===== config.mk =====
export PLATFORM = asap7
export DESIGN_NAME = unit_wb_fifo_flat
export DESIGN_NICKNAME = d
export VERILOG_FILES = /design/src/rtl/unit_wb_fifo_if.sv /design/src/rtl/unit_wb_fifo.sv /design/src/flat_wrapper.sv
export SDC_FILE = /design/constraint.sdc
export NUM_CORES = 1
export LEC_CHECK = 0
export BUFFER_PORTS_ARGS = -buffer_cell BUFx2_ASAP7_75t_R
export CAP_MARGIN = 5
export CORE_AREA = 3 3 19.1 19.3
export CORNER = WC
export DETAILED_ROUTE_END_ITERATION = 6
export DIE_AREA = 0 0 22.1 22.3
export SLEW_MARGIN = 0
export SYNTH_ARGS = -nofsm -noshare
export SYNTH_HDL_FRONTEND = slang
export SYNTH_SLANG_ARGS = --single-unit

===== constraint.sdc =====
# times in ps, capacitances in fF
create_clock -name clk -period 440 [get_ports clk]
set_input_delay 66 -clock clk [delete_from_list [all_inputs] [get_ports clk]]
set_output_delay 66 -clock clk [all_outputs]
set_load 2 [all_outputs]

===== src/rtl/unit_wb_fifo_if.sv =====
// Bundles the result handshake and the writeback handshake of unit_wb_fifo.
// The slave modport is the FIFO side. The master modport is the side that
// drives results in and acknowledges writebacks.
interface unit_wb_fifo_if #(
  parameter int DEPTH      = 4,
  parameter int DATA_WIDTH = 32,
  parameter int ID_WIDTH   = 3
);
  // Result push side
  logic                      result_valid;
  logic [ID_WIDTH-1:0]       result_id;
  logic [DATA_WIDTH-1:0]     result_data;
  logic                      result_ready;

  // Writeback pop side
  logic                      done;
  logic [ID_WIDTH-1:0]       id;
  logic [DATA_WIDTH-1:0]     rd;
  logic                      ack;

  // Occupancy
  logic [$clog2(DEPTH):0]    count;

  modport slave (
    input  result_valid, result_id, result_data, ack,
    output result_ready, done, id, rd, count
  );

  modport master (
    output result_valid, result_id, result_data, ack,
    input  result_ready, done, id, rd, count
  );
endinterface


===== src/rtl/unit_wb_fifo.sv =====
// unit_wb_fifo: in-order result buffer between execution and writeback.
// Results are pushed on result_valid & result_ready. The head result is
// presented on done/id/rd and is popped on ack & done.
// Optional feature macro: UNIT_WB_FIFO_BYPASS_EN. When it is defined, an
// empty FIFO forwards an incoming result combinationally to the writeback
// side. A result that is acked in that same cycle is never stored.
module unit_wb_fifo #(
  parameter int DEPTH      = 4,
  parameter int DATA_WIDTH = 32,
  parameter int ID_WIDTH   = 3
) (
  input  logic            clk,
  input  logic            rst_n,
  unit_wb_fifo_if.slave   bus
);

  localparam int PW = $clog2(DEPTH);
  localparam int CW = PW + 1;
  localparam int EW = ID_WIDTH + DATA_WIDTH;

  localparam logic [PW-1:0] PTR_ONE    = PW'(1);
  localparam logic [CW-1:0] CNT_ONE    = CW'(1);
  localparam logic [CW-1:0] CNT_ZERO   = '0;
  localparam logic [CW-1:0] CNT_FULL   = CW'(DEPTH);

  // Storage and bookkeeping.
  logic [EW-1:0]  r_mem [DEPTH];
  logic [PW-1:0]  r_wr_ptr;
  logic [PW-1:0]  r_rd_ptr;
  logic [CW-1:0]  r_count;

  // Derived controls.
  logic           w_empty;
  logic           w_push;
  logic           w_pop;
  logic           w_bypass;
  logic           w_wr_en;
  logic           w_rd_en;
  logic [EW-1:0]  w_head;
  logic [CW-1:0]  w_count_next;

  assign w_empty = (r_count == CNT_ZERO);
  assign w_head  = r_mem[r_rd_ptr];

  // Ready depends only on registered occupancy, so ack never reaches it.
  assign bus.result_ready = (r_count != CNT_FULL);
  assign bus.count        = r_count;

  assign w_push = bus.result_valid & bus.result_ready;
  assign w_pop  = bus.ack & bus.done;

`ifdef UNIT_WB_FIFO_BYPASS_EN
  // A forwarded result that is acked at once never touches the storage.
  assign w_bypass = w_empty & w_push & bus.ack;
`else
  assign w_bypass = 1'b0;
`endif

  // A bypassed pop must not advance the read pointer. Nothing was stored.
  assign w_wr_en = w_push & ~w_bypass;
  assign w_rd_en = w_pop  & ~w_bypass;

  // Present the head entry, or the incoming result when forwarding is enabled.
  always_comb begin
    bus.done = ~w_empty;
    bus.id   = w_head[EW-1:DATA_WIDTH];
    bus.rd   = w_head[DATA_WIDTH-1:0];
`ifdef UNIT_WB_FIFO_BYPASS_EN
    if (w_empty && bus.result_valid) begin
      bus.done = 1'b1;
      bus.id   = bus.result_id;
      bus.rd   = bus.result_data;
    end
`endif
  end

  // Occupancy update. A simultaneous write and read leaves it unchanged.
  always_comb begin
    w_count_next = r_count;
    case ({w_wr_en, w_rd_en})
      2'b10:   w_count_next = r_count + CNT_ONE;
      2'b01:   w_count_next = r_count - CNT_ONE;
      default: w_count_next = r_count;
    endcase
  end

  // Pointer and count state. Reset is asynchronous, so mid-run entries are dropped at once.
  always_ff @(posedge clk or negedge rst_n) begin
    if (!rst_n) begin
      r_wr_ptr <= '0;
      r_rd_ptr <= '0;
      r_count  <= '0;
    end else begin
      if (w_wr_en) begin
        r_wr_ptr <= r_wr_ptr + PTR_ONE;
      end
      if (w_rd_en) begin
        r_rd_ptr <= r_rd_ptr + PTR_ONE;
      end
      r_count <= w_count_next;
    end
  end

  // Entry storage has no reset. Stale contents are hidden while count is 0.
  always_ff @(posedge clk) begin
    if (w_wr_en) begin
      r_mem[r_wr_ptr] <= {bus.result_id, bus.result_data};
    end
  end

endmodule


===== src/flat_wrapper.sv =====
// flat-port wrapper written by rule: the top's interface ports become plain ports
module unit_wb_fifo_flat 
#(
  parameter int DEPTH      = 4,
  parameter int DATA_WIDTH = 32,
  parameter int ID_WIDTH   = 3
)
  (clk, rst_n, bus_result_valid, bus_result_id, bus_result_data, bus_ack, bus_result_ready, bus_done, bus_id, bus_rd, bus_count);
  unit_wb_fifo_if #(.DEPTH(DEPTH), .DATA_WIDTH(DATA_WIDTH), .ID_WIDTH(ID_WIDTH)) bus_i ();
  input  logic clk;
  input  logic rst_n;
  input wire logic [$bits(bus_i.result_valid)-1:0] bus_result_valid;
  input wire logic [$bits(bus_i.result_id)-1:0] bus_result_id;
  input wire logic [$bits(bus_i.result_data)-1:0] bus_result_data;
  input wire logic [$bits(bus_i.ack)-1:0] bus_ack;
  output wire logic [$bits(bus_i.result_ready)-1:0] bus_result_ready;
  output wire logic [$bits(bus_i.done)-1:0] bus_done;
  output wire logic [$bits(bus_i.id)-1:0] bus_id;
  output wire logic [$bits(bus_i.rd)-1:0] bus_rd;
  output wire logic [$bits(bus_i.count)-1:0] bus_count;
  assign bus_i.result_valid = bus_result_valid;
  assign bus_i.result_id = bus_result_id;
  assign bus_i.result_data = bus_result_data;
  assign bus_i.ack = bus_ack;
  assign bus_result_ready = bus_i.result_ready;
  assign bus_done = bus_i.done;
  assign bus_id = bus_i.id;
  assign bus_rd = bus_i.rd;
  assign bus_count = bus_i.count;
  unit_wb_fifo #(.DEPTH(DEPTH), .DATA_WIDTH(DATA_WIDTH), .ID_WIDTH(ID_WIDTH)) u_core (.clk(clk), .rst_n(rst_n), .bus(bus_i));
endmodule

* Word-level counts from Yosys, hierarchy flattened
Memory sizes are Yosys's and may differ from the RTL's.
Index checks and enable logic that the tools add are counted.
** Storage, ports and cells
- Bits in registers :: 7
- Memory bits (writable) :: 140
- Input port bits :: 39
- Output and inout bits :: 40
- Logic and storage cells :: 19
- Memories kept :: 1
** Memory list
- u_core.r_mem :: depth 4, width 35, read ports 1, clocked after Yosys merged registers in 0, wr ports 1, RTL line unit_wb_fifo.sv:27 : logic [EW-1:0] r_mem [DEPTH];
** Operators by class
- Add/subtract/negate cells :: 4
- Equality and inequality tests :: 3
- Mux-type cells :: 3
- Bitwise gates (word level) :: 3
- Reductions and logical operators :: 2
** Operators with widths (count)
- 3-bit case mux with 2 select lines :: 1
- 2-bit by 1-bit adder with 2-bit output, second input constant :: 2
- 3-bit by 1-bit adder with 3-bit output, second input constant :: 1
- 3-bit zero test :: 1
- 3-bit inequality test, second input constant :: 1
- 3-bit by 1-bit subtractor with 3-bit output, second input constant :: 1
- 1-bit bitwise AND :: 2
- 2-bit by 1-bit == test with 1-bit output, second input constant :: 1
- 2-bit == test, second input constant :: 1
- 1-bit two-way mux :: 2
- 2-bit nonzero test :: 1
- 1-bit NOT :: 1

* Logic depth before layout (Yosys ltp)
Gate-level depths: netlist (run 1).
- Word-level depth :: 5
- Gate-level depth with buffers :: 7
- Depth with buffers taken out :: 4

* Worst setup path after synthesis (run 1)
Ideal clock, no wire load.
- Path kind :: register to output
- From :: register u_core.r_rd_ptr[0]
- To :: output port bus_rd[0]
- Arrival :: 318.3 ps
- Data required time :: 374.0 ps
- Slack :: 55.7 ps
- Cell stages (with the launch flop) :: 7
- Buffers on the path :: 3
- Cells stage by stage :: DFFASRHQNx1 -> BUFx3 -> BUFx3 -> INVx2 -> BUFx4f -> AOI21x1 -> AO21x1
** On the way
- Cells in the longest elaborated chain, start to end :: 1
** Ends and longest elaborated chain
- start: declaration :: RTL line unit_wb_fifo.sv:29 : logic [PW-1:0] r_rd_ptr;
- start signal: assignment :: RTL line unit_wb_fifo.sv:98 : r_rd_ptr <= r_rd_ptr + PTR_ONE;
- memory read 4 x 35 bit
- end: declaration :: RTL line flat_wrapper.sv:19 : output wire logic [$bits(bus_i.rd)-1:0] bus_rd;
No other way between the ends.

* Worst setup path in the final report (run 1)
- From :: register u_core.r_rd_ptr[0]
- To :: output port bus_rd[1]
The elaborated chain is that of the path after synthesis.

==> results.md, run 1 <==
* Die H at 22.30 µm
* Max Buffers Root-to-Sink at 2
* Critical path, cell by cell: BUFx6f -> BUFx12f -> NAND2x1 -> OA211x2 -> AO21x1 -> BUFx3
* DR WL/cell at 2.086 µm
* Final wirelength at 2080 µm
* PortBufs at 78
* Synthesized area per cell at 0.1307 µm²
* Die area at 492.8 µm²
* Vias at 6,588
* Crit share post-route at 115.8%
* Worst vdd ir at 5.251 mV
* Initial core utilization at 37.86%
* CTS Buf Count at 17
* # clock sinks at 147
* Status: complete, but fails checks
* Global placement routability congestion at 0.5107
* Netlist cell types at 23
* # rows at 59
* Core footprint at 255.5 µm²
* Slew @ Worst Pin at 140.5 ps
* Vias per cell at 6.608
* P per Cell Area at 17,460 nW/µm²
* Post-route setup TNS at -2252 ps
* Pre-antenna DRT Iters at 4
* First DRT Iteration DRCs at 142
* Synthesis-stage register bit count at 147
* Worst Path Required at 374 ps
* Fraction of layout cells with a size suffix above 1 at 35.72%
* Top Family by Delay on Critical Path: buffers and inverters
* Crit path kind: register to output port
* CTS tree: built
* # DRC at 0
* CP endpoint kind: output port
* LEAKAGE at 1352 nW
* Max H-tree Level at 4
* IO Pins at 79
* RSZ-0062 raised after global routing: true
* Nets@finish at 905
* Area Overhead vs Synth at 20.21%
* Die Wd at 22.10 µm
* Min Clock Period, post-route at 509.6 ps
* Clock tree root driver cell: BUFx4
* Clock-pin slew on the worst setup and hold paths at 24 ps
* CP max-delay cell: DFFASRHQNx1
* Filler cells at 1,341
* Relative slew slack at 56.08%
* Syn Inst Count at 740
* Failing checks: setup timing
* Type of the worst min-delay path: input pin to register
* Total gr overflow at 0
* Slew Limit Fails at 0
* Fmax at 1.962 GHz
* First-pass GRT wire length at 3168 µm
* Number of global-route vias before repair at 6,016
* Final setup viols at 35
* Largest stage delay, worst path at 87 ps
* Clk Latency, worst-skew pair at 125 ps
* Register area share after synthesis at 44.94%
* Syn Std Cell Area at 96.74 µm²
* Final ANT Viol Nets at 0
* CP arrival at 444 ps
* Total GRT Usage at 5.008%
* Worst Path Max Fanout at 17
* Max cap viols at 0
* Worst Clk Skew at 9.090 ps
* Critical Path Start Type: register
* Largest net degree at the start of global routing at 43
* Yosys warns at 1
* CP Buf/Inv Count at 3
* Final worst-path setup slack at -69.57 ps
* DP Wirelength at 1399 µm
* Final Power at 2.031 mW
* # diodes at 0
* Final hold violations at 0
metal layers:
layer  track usage (%)  vias up  wire [µm]
M1                   -     2707          -
M5               1.700        0         73
M2               11.46     3553        899
M4               2.159       56        173
M3               9.190      272        933
M7                   0        -          0
M6                   0        0          0
cells in the final DEF, fill, tap and decap left out:
master / count
INVx3: 2
BUFx2: 106
AND2x4: 1
INVx5: 2
BUFx10: 19
NAND2x2: 4
INVx6: 4
OR3x1: 2
BUFx4f: 3
AND2x2: 36
BUFx12f: 5
DFFHQNx1: 140
AO21x2: 30
AO21x1: 148
DFFASRHQNx1: 7
TIEHIx1: 7
BUFx4: 1
NAND2x1: 37
AND3x1: 36
NOR2x1: 108
BUFx3: 31
XNOR2x2: 4
XOR2x2: 1
CKINVDCx5p33: 1
OA21x2: 2
OA211x2: 41
BUFx24: 4
OAI21x1: 1
INVx2: 2
AOI21x1: 36
BUFx5: 3
INVx1: 43
BUFx6f: 12
per-stage QoR:
stage | setup WS, ps | instances | util [%] | cell area, µm² | hold slack (ps)
floorplan | 55.72 | 746 | - | 97.00 | 37.75
global placement | 18.18 | 911 | 40.68 | 103.9 | 68.32
detailed placement | 13.57 | 911 | 40.68 | 103.9 | 68.45
CTS | -72.26 | 986 | 44.90 | 114.7 | 0.4234
global route | -90.36 | 997 | 45.52 | 116.3 | 0.2206
finish | -69.57 | 997 | 45.52 | 116.3 | 6.762
synthesized netlist by cell type:
library cell  count  area (µm²)
BUFx3            11      0.9623
OA211x2          41       4.782
OR3x1             2      0.1750
XOR2x2            1      0.1604
BUFx6f            5      0.7290
NAND2x2           2      0.2916
AND3x1           36       3.149
NOR2x1          108       9.448
BUFx2            31       2.260
OA21x2            2      0.2041
INVx2             2      0.1166
DFFHQNx1        140       40.82
AND2x2           37       3.237
NAND2x1          39       3.412
BUFx4f           12       1.400
OAI21x1           1      0.1166
DFFASRHQNx1       7       2.654
AOI21x1          36       4.199
AO21x2           30       3.062
AO21x1          148       12.95
INVx1            44       1.925
TIEHIx1           1     0.04374
XNOR2x2           4      0.6415
worst paths after layout:
path	startpoint	endpoint	slack [ps]	cells past startpoint
min reg2reg	u_core.r_mem[1][1]$_DFFE_PP_	u_core.r_mem[1][1]$_DFFE_PP_	97	2
max reg2reg	u_core.bus.count[0]$_DFFE_PN0P_	u_core.r_mem[3][16]$_DFFE_PP_	47	6
min in group asynchronous	rst_n	u_core.bus.count[1]$_DFFE_PN0P_	27	5
max	u_core.r_rd_ptr[0]$_DFFE_PN0P_	bus_rd[1]	-70	6
max in group asynchronous	rst_n	u_core.r_rd_ptr[1]$_DFFE_PN0P_	380	5
min	bus_result_data[30]	u_core.r_mem[3][30]$_DFFE_PP_	7	3
power by group:
group	switching (mW)	total, mW	internal (mW)
combinational	0.447	0.974	0.526
clock	0.132	0.354	0.222
sequential	0.0984	0.703	0.604
total	0.677	2.03	1.35
area by class of cell:
class	count	area [µm²]	area share [%]
Clock buffer	24	5.599	4.814
Clock inverter	8	1.035	0.8902
Inverter	46	2.100	1.805
Multi-Input combinational cell	487	46.00	39.56
Sequential cell	147	43.48	37.39
Tap cell	118	3.441	2.959
Tie cell	7	0.3062	0.2633
Timing Repair Buffer	160	14.33	12.32
flip-flops by register name, summed over array words and instances (netlist names):
signal,cells
u_core.r_rd_ptr,2
u_core.r_mem,140
u_core.bus.count,3
u_core.r_wr_ptr,2
tightest hold or removal path, cell delays in order:
cell	delay (ps)
BUFx2	23
BUFx2	31
AO21x1	32
what timing repair did:
action | in CTS | in global routing
setup buffers | 4 | 4
endpoints found under the hold margin | 130 | 15
setup endpoints to repair | 37 | 37
hold buffers | 39 | 5
resized for setup | 36 | 22
cloned | 0 | 2
pin swaps | 0 | 1
kinds of logic after synthesis:
family	synth area share (%)
AND/OR/NAND/NOR	20.38
XOR/XNOR	0.8289
flip-flops	44.94
other	0.04521
buffers and inverters	7.641
AO/OA/AOI/OAI	26.16
No activity file was read; power rests on OpenSTA's default activity.
==> run 2: changes to the inputs <==
--- a/config.mk
+++ b/config.mk
@@ -11,6 +11,7 @@
 export CORNER = WC
 export DETAILED_ROUTE_END_ITERATION = 6
 export DIE_AREA = 0 0 22.1 22.3
+export SKIP_CTS_REPAIR_TIMING = 1
 export SLEW_MARGIN = 0
 export SYNTH_ARGS = -nofsm -noshare
 export SYNTH_HDL_FRONTEND = slang
==> results.md, run 2 (synthesis gave the netlist of run 1 again) <==
* CP arrival at 447 ps
* Final wirelength at 2066 µm
* Clk Latency, worst-skew pair at 125 ps
* Max Buffers Root-to-Sink at 2
* Slew @ Worst Pin at 142.1 ps
* Type of the worst min-delay path: input pin to register
* Fmax at 1.948 GHz
* Reg with most FFs: u_core.r_mem
* Worst vdd ir at 5.252 mV
* RSZ-0062 raised after global routing: true
* Worst Clk Skew at 9.406 ps
* Die area at 492.8 µm²
* # DRC at 0
* Most frequent cells in the layout: 148 x AO21x1, 140 x DFFHQNx1, 115 x BUFx2
* Status: complete, but fails checks
* Worst Path Max Fanout at 34
* Critical Path Start Type: register
* Total GRT Usage at 4.939%
* Post-layout util at 45.63%
* Number of global-route vias before repair at 5,744
* Final worst-path setup slack at -73.33 ps
* Core footprint at 255.5 µm²
* CP endpoint kind: output port
* Vias per cell at 6.572
* Dpl cell area at 103.9 µm²
* Post-route setup TNS at -2306 ps
* Global placement routability congestion at 0.5107
* Total gr overflow at 0
* CTS tree: built
* First DRT Iteration DRCs at 136
* Clock tree root driver cell: BUFx4
* # diodes at 0
* DR WL/cell at 2.062 µm
* Die H at 22.30 µm
* Final setup viols at 35
* Relative slew slack at 55.58%
* Vias at 6,585
* First-pass GRT wire length at 3105 µm
* Failing checks: setup timing
* P per Cell Area at 17,380 nW/µm²
* Die Wd at 22.10 µm
* Max H-tree Level at 4
* Final ANT Viol Nets at 0
* Crit path kind: register to output port
* # rows at 59
* CTS Buf Count at 17
* Largest net degree at the start of global routing at 43
* Clock-pin slew on the worst setup and hold paths at 26 ps
* Final Non-Filler Cells at 1,002
* Area Overhead vs Synth at 20.50%
* Final hold violations at 0
* Commonest non-fill, non-tap cell in the layout: AO21x1
* PortBufs at 78
* Initial core utilization at 37.86%
* Filler cells at 1,339
* Final instance area at 116.6 µm²
* DP Cell Count at 911
* Pre-antenna DRT Iters at 5
* Max reg flops at 140
* # clock sinks at 147
* IO Pins at 79
* Hold WS at 6.586 ps
* Min Clock Period, post-route at 513.3 ps
* Fraction of layout cells with a size suffix above 1 at 35.97%
* Max cap viols at 0
* Nets@finish at 910
* Slew Limit Fails at 0
* Crit share post-route at 116.7%
* Worst Path Required at 374 ps
* DP Wirelength at 1399 µm
* LEAKAGE at 1357 nW
==> run 2: cell types whose count changed in the layout (fill, tap and decap cells not counted), sizes merged <==
cell / before / now
BUF: 184 / 189
==> run 2: critical path: stages, from the launching register on <==
cell         delay, ps
DFFASRHQNx1         88
BUFx6f              46
BUFx12f             41
NAND2x1             17
OA211x2             54
AO21x1              35
BUFx3               30
==> run 2: layout make-up <==
| cell class | count | area, µm² | area share (%) |
|---|---|---|---|
| multi-input combinational | 487 | 45.88 | 39.36 |
| sequential | 147 | 43.48 | 37.30 |
| timing repair buffer | 165 | 14.73 | 12.63 |
| clock buffer | 24 | 5.599 | 4.803 |
| tap | 118 | 3.441 | 2.952 |
| inverter | 46 | 2.100 | 1.801 |
| clock inverter | 8 | 1.035 | 0.8881 |
| tie | 7 | 0.3062 | 0.2627 |
==> run 2: through the flow <==
step / total power [mW] / setup WS (ps)
after floorplan: 1.455 / 55.72
after global placement: 1.626 / 18.18
after detailed placement: 1.630 / 13.57
after CTS: 1.980 / -123.8
after global routing: 2.112 / -93.89
final: 2.026 / -73.33
==> run 2: routing by layer <==
layer | up-vias | wire length, µm | global-route usage (%)
M7 | - | 0 | 0
M6 | 0 | 0 | 0
M5 | 0 | 71 | 1.700
M4 | 57 | 181 | 2.183
M3 | 250 | 926 | 8.884
M2 | 3561 | 888 | 11.45
M1 | 2717 | - | -
==> run 2: final timing paths <==
path / end / depth (start not counted) / startpoint / slack [ps]
setup / recovery: bus_rd[21] / 6 / u_core.r_rd_ptr[0]$_DFFE_PN0P_ / -73
hold / removal: u_core.r_mem[3][20]$_DFFE_PP_ / 3 / bus_result_data[20] / 7
setup reg to reg: u_core.r_mem[1][6]$_DFFE_PP_ / 6 / u_core.bus.count[2]$_DFFE_PN0P_ / 38
hold reg to reg: u_core.r_mem[1][2]$_DFFE_PP_ / 2 / u_core.r_mem[1][2]$_DFFE_PP_ / 97
max in group asynchronous: u_core.r_rd_ptr[1]$_DFFE_PN0P_ / 5 / rst_n / 382
min in group asynchronous: u_core.bus.count[1]$_DFFE_PN0P_ / 5 / rst_n / 25
==> run 2: where the power goes <==
part	internal, mW	leakage, nW	switching, mW
clock	0.222	133	0.132
sequential	0.604	439	0.0983
combinational	0.524	786	0.444
==> run 3: changes to the inputs <==
--- a/config.mk
+++ b/config.mk
@@ -7,10 +7,13 @@
 export LEC_CHECK = 0
 export BUFFER_PORTS_ARGS = -buffer_cell BUFx2_ASAP7_75t_R
 export CAP_MARGIN = 5
+export CELL_PAD_IN_SITES_DETAIL_PLACEMENT = 1
+export CELL_PAD_IN_SITES_GLOBAL_PLACEMENT = 2
 export CORE_AREA = 3 3 19.1 19.3
 export CORNER = WC
 export DETAILED_ROUTE_END_ITERATION = 6
 export DIE_AREA = 0 0 22.1 22.3
+export PLACE_DENSITY_LB_ADDON = 0.1
 export SKIP_CTS_REPAIR_TIMING = 1
 export SLEW_MARGIN = 0
 export SYNTH_ARGS = -nofsm -noshare
==> results.md, run 3 (synthesis gave the netlist of run 1 again) <==
* Type of the worst min-delay path: input pin to register
* Core footprint at 255.5 µm²
* Die H at 22.30 µm
* Min Clock Period, post-route at 525.5 ps
* Worst Path Required at 374 ps
* Initial core utilization at 37.86%
* Worst Clk Skew at 8.926 ps
* Worst Path Max Fanout at 13
* Max cap viols at 0
* Clk Latency, worst-skew pair at 124 ps
* Crit path kind: register to output port
* Fmax at 1.903 GHz
* Final Non-Filler Cells at 1,016
* Final ANT Viol Nets at 0
* CTS tree: built
* R2R Path End: u_core.r_mem[1][4]$_DFFE_PP_
* DP Cell Count at 913
* PortBufs at 78
* # diodes at 0
* Vias at 6,786
* Critical path depth at 6
* Top Family by Delay on Critical Path: buffers and inverters
* Clock share of power at 16.2%
* Switch Pwr at 0.6962 mW
* Largest net degree at the start of global routing at 36
* # clock sinks at 147
* Final wirelength at 2378 µm
* Critical Path Start Type: register
* Reg with most FFs: u_core.r_mem
* Vias per cell at 6.679
* Reg2Reg Setup Slack at 24 ps
* Critical path, cell by cell: BUFx6f -> BUFx12f -> NAND2x1 -> OA211x2 -> AO21x1 -> BUFx3
* Worst reg2reg startpoint: u_core.bus.count[0]$_DFFE_PN0P_
* Final hold violations at 0
* P_int at 1.329 mW
* Net Sw Frac at 34.36%
* CTS Buf Count at 17
* DP Wirelength at 1589 µm
* # DRC at 0
* Hold Path Depth at 3
* Status: complete, but fails checks
* Slew Limit Fails at 0
* Final worst-path setup slack at -85.52 ps
* Pre-antenna DRT Iters at 4
* DR WL/cell at 2.341 µm
* CP arrival at 460 ps
* First-pass GRT wire length at 3526 µm
* P per Cell Area at 17,340 nW/µm²
* Failing checks: setup timing
* Die Wd at 22.10 µm
* Die area at 492.8 µm²
* Clock tree root driver cell: BUFx4
* Comb power frac at 49.0%
* Most frequent cells in the layout: 148 x AO21x1, 140 x DFFHQNx1, 124 x BUFx2
* FF-to-FF path depth at 6
* Area Overhead vs Synth at 20.81%
* Clock-pin slew on the worst setup and hold paths at 25 ps
* Relative slew slack at 52.65%
* Hold Path Origin: bus_result_data[7]
* Commonest non-fill, non-tap cell in the layout: AO21x1
* Worst slack at placement at 32.36 ps
* RSZ-0062 raised after global routing: true
* IO Pins at 79
* Total gr overflow at 0
* LEAKAGE at 1346 nW
* Max reg flops at 140
* Final Power at 2.026 mW
* Number of global-route vias before repair at 6,484
* Total GRT Usage at 5.616%
* Worst vdd ir at 6.351 mV
* CP max-delay cell: DFFASRHQNx1
* Max Buffers Root-to-Sink at 2
* Worst Hold Endpoint: u_core.r_mem[2][7]$_DFFE_PP_
* Crit share post-route at 119.4%
* Global placement routability congestion at 0.5114
* CP endpoint kind: output port
* Nets@finish at 924
* # rows at 59
* Largest stage delay, worst path at 100 ps
* First DRT Iteration DRCs at 145
* Max H-tree Level at 4
* Final setup viols at 35
* CP Buf/Inv Count at 3
* Slew @ Worst Pin at 151.5 ps
* Reg power frac at 34.8%
* Fraction of layout cells with a size suffix above 1 at 37.19%
[run 3: worst max path at each step]
stage,startpoint,end,slack (ps)
6_report,u_core.r_rd_ptr[0]$_DFFE_PN0P_,bus_rd[5],-86
2_1_floorplan,u_core.r_rd_ptr[0]$_DFFE_PN0P_,bus_rd[0],56
3_3_place_gp,u_core.r_rd_ptr[0]$_DFFE_PN0P_,bus_rd[16],38
4_1_cts,u_core.r_rd_ptr[0]$_DFFE_PN0P_,bus_rd[15],-106
5_1_grt,u_core.r_rd_ptr[0]$_DFFE_PN0P_,bus_rd[15],-105
3_5_place_dp,u_core.r_rd_ptr[0]$_DFFE_PN0P_,bus_rd[15],32
[run 3: metal layers]
| layer | vias up | wire (µm) | track usage [%] |
|---|---|---|---|
| M7 | - | 0 | 0 |
| M3 | 216 | 1174 | 11.35 |
| M6 | 0 | 0 | 0 |
| M5 | 0 | 88 | 1.756 |
| M1 | 2745 | - | - |
| M2 | 3764 | 942 | 11.80 |
| M4 | 61 | 173 | 2.356 |
[run 3: worst register-to-register path: cells and delay by family, from the launching register on]
| family | cells | stage delay (ps) |
|---|---|---|
| buffers and inverters | 2 | 129 |
| AOI/OAI and AO/OA | 2 | 77 |
| DFF | 1 | 98 |
| and+or+nand+nor | 2 | 90 |
[run 3: stage by stage]
| step | util, % | hold slack (ps) | setup TNS (ps) | cell area (µm²) |
|---|---|---|---|---|
| finish | 45.75 | 7.242 | -2755 | 116.9 |
| global route | 45.75 | 0.5807 | -3394 | 116.9 |
| CTS | 43.05 | -67.00 | -3476 | 110.0 |
| detailed placement | 40.67 | 67.97 | 0 | 103.9 |
| global placement | 40.67 | 67.88 | 0 | 103.9 |
| floorplan | - | 37.75 | 0 | 97.00 |
[run 3: cell type report]
type                            count  area, µm²
Fill cell                        1670      138.6
Clock buffer                       22      4.870
Clock inverter                     10      1.210
Inverter                           46      2.100
Timing Repair Buffer              179      15.47
Sequential cell                   147      43.48
Tie cell                            7     0.3062
Multi-Input combinational cell    487      46.00
Tap cell                          118      3.441
[run 3: power groups by stage]
stage	Combinational (mW)	Sequential [mW]	Clock, mW
5_1_grt	1.06	0.716	0.343
3_3_place_gp	0.920	0.716	0
3_5_place_dp	0.929	0.719	0
2_1_floorplan	0.746	0.709	0
4_1_cts	0.934	0.708	0.333
6_report	0.993	0.706	0.327
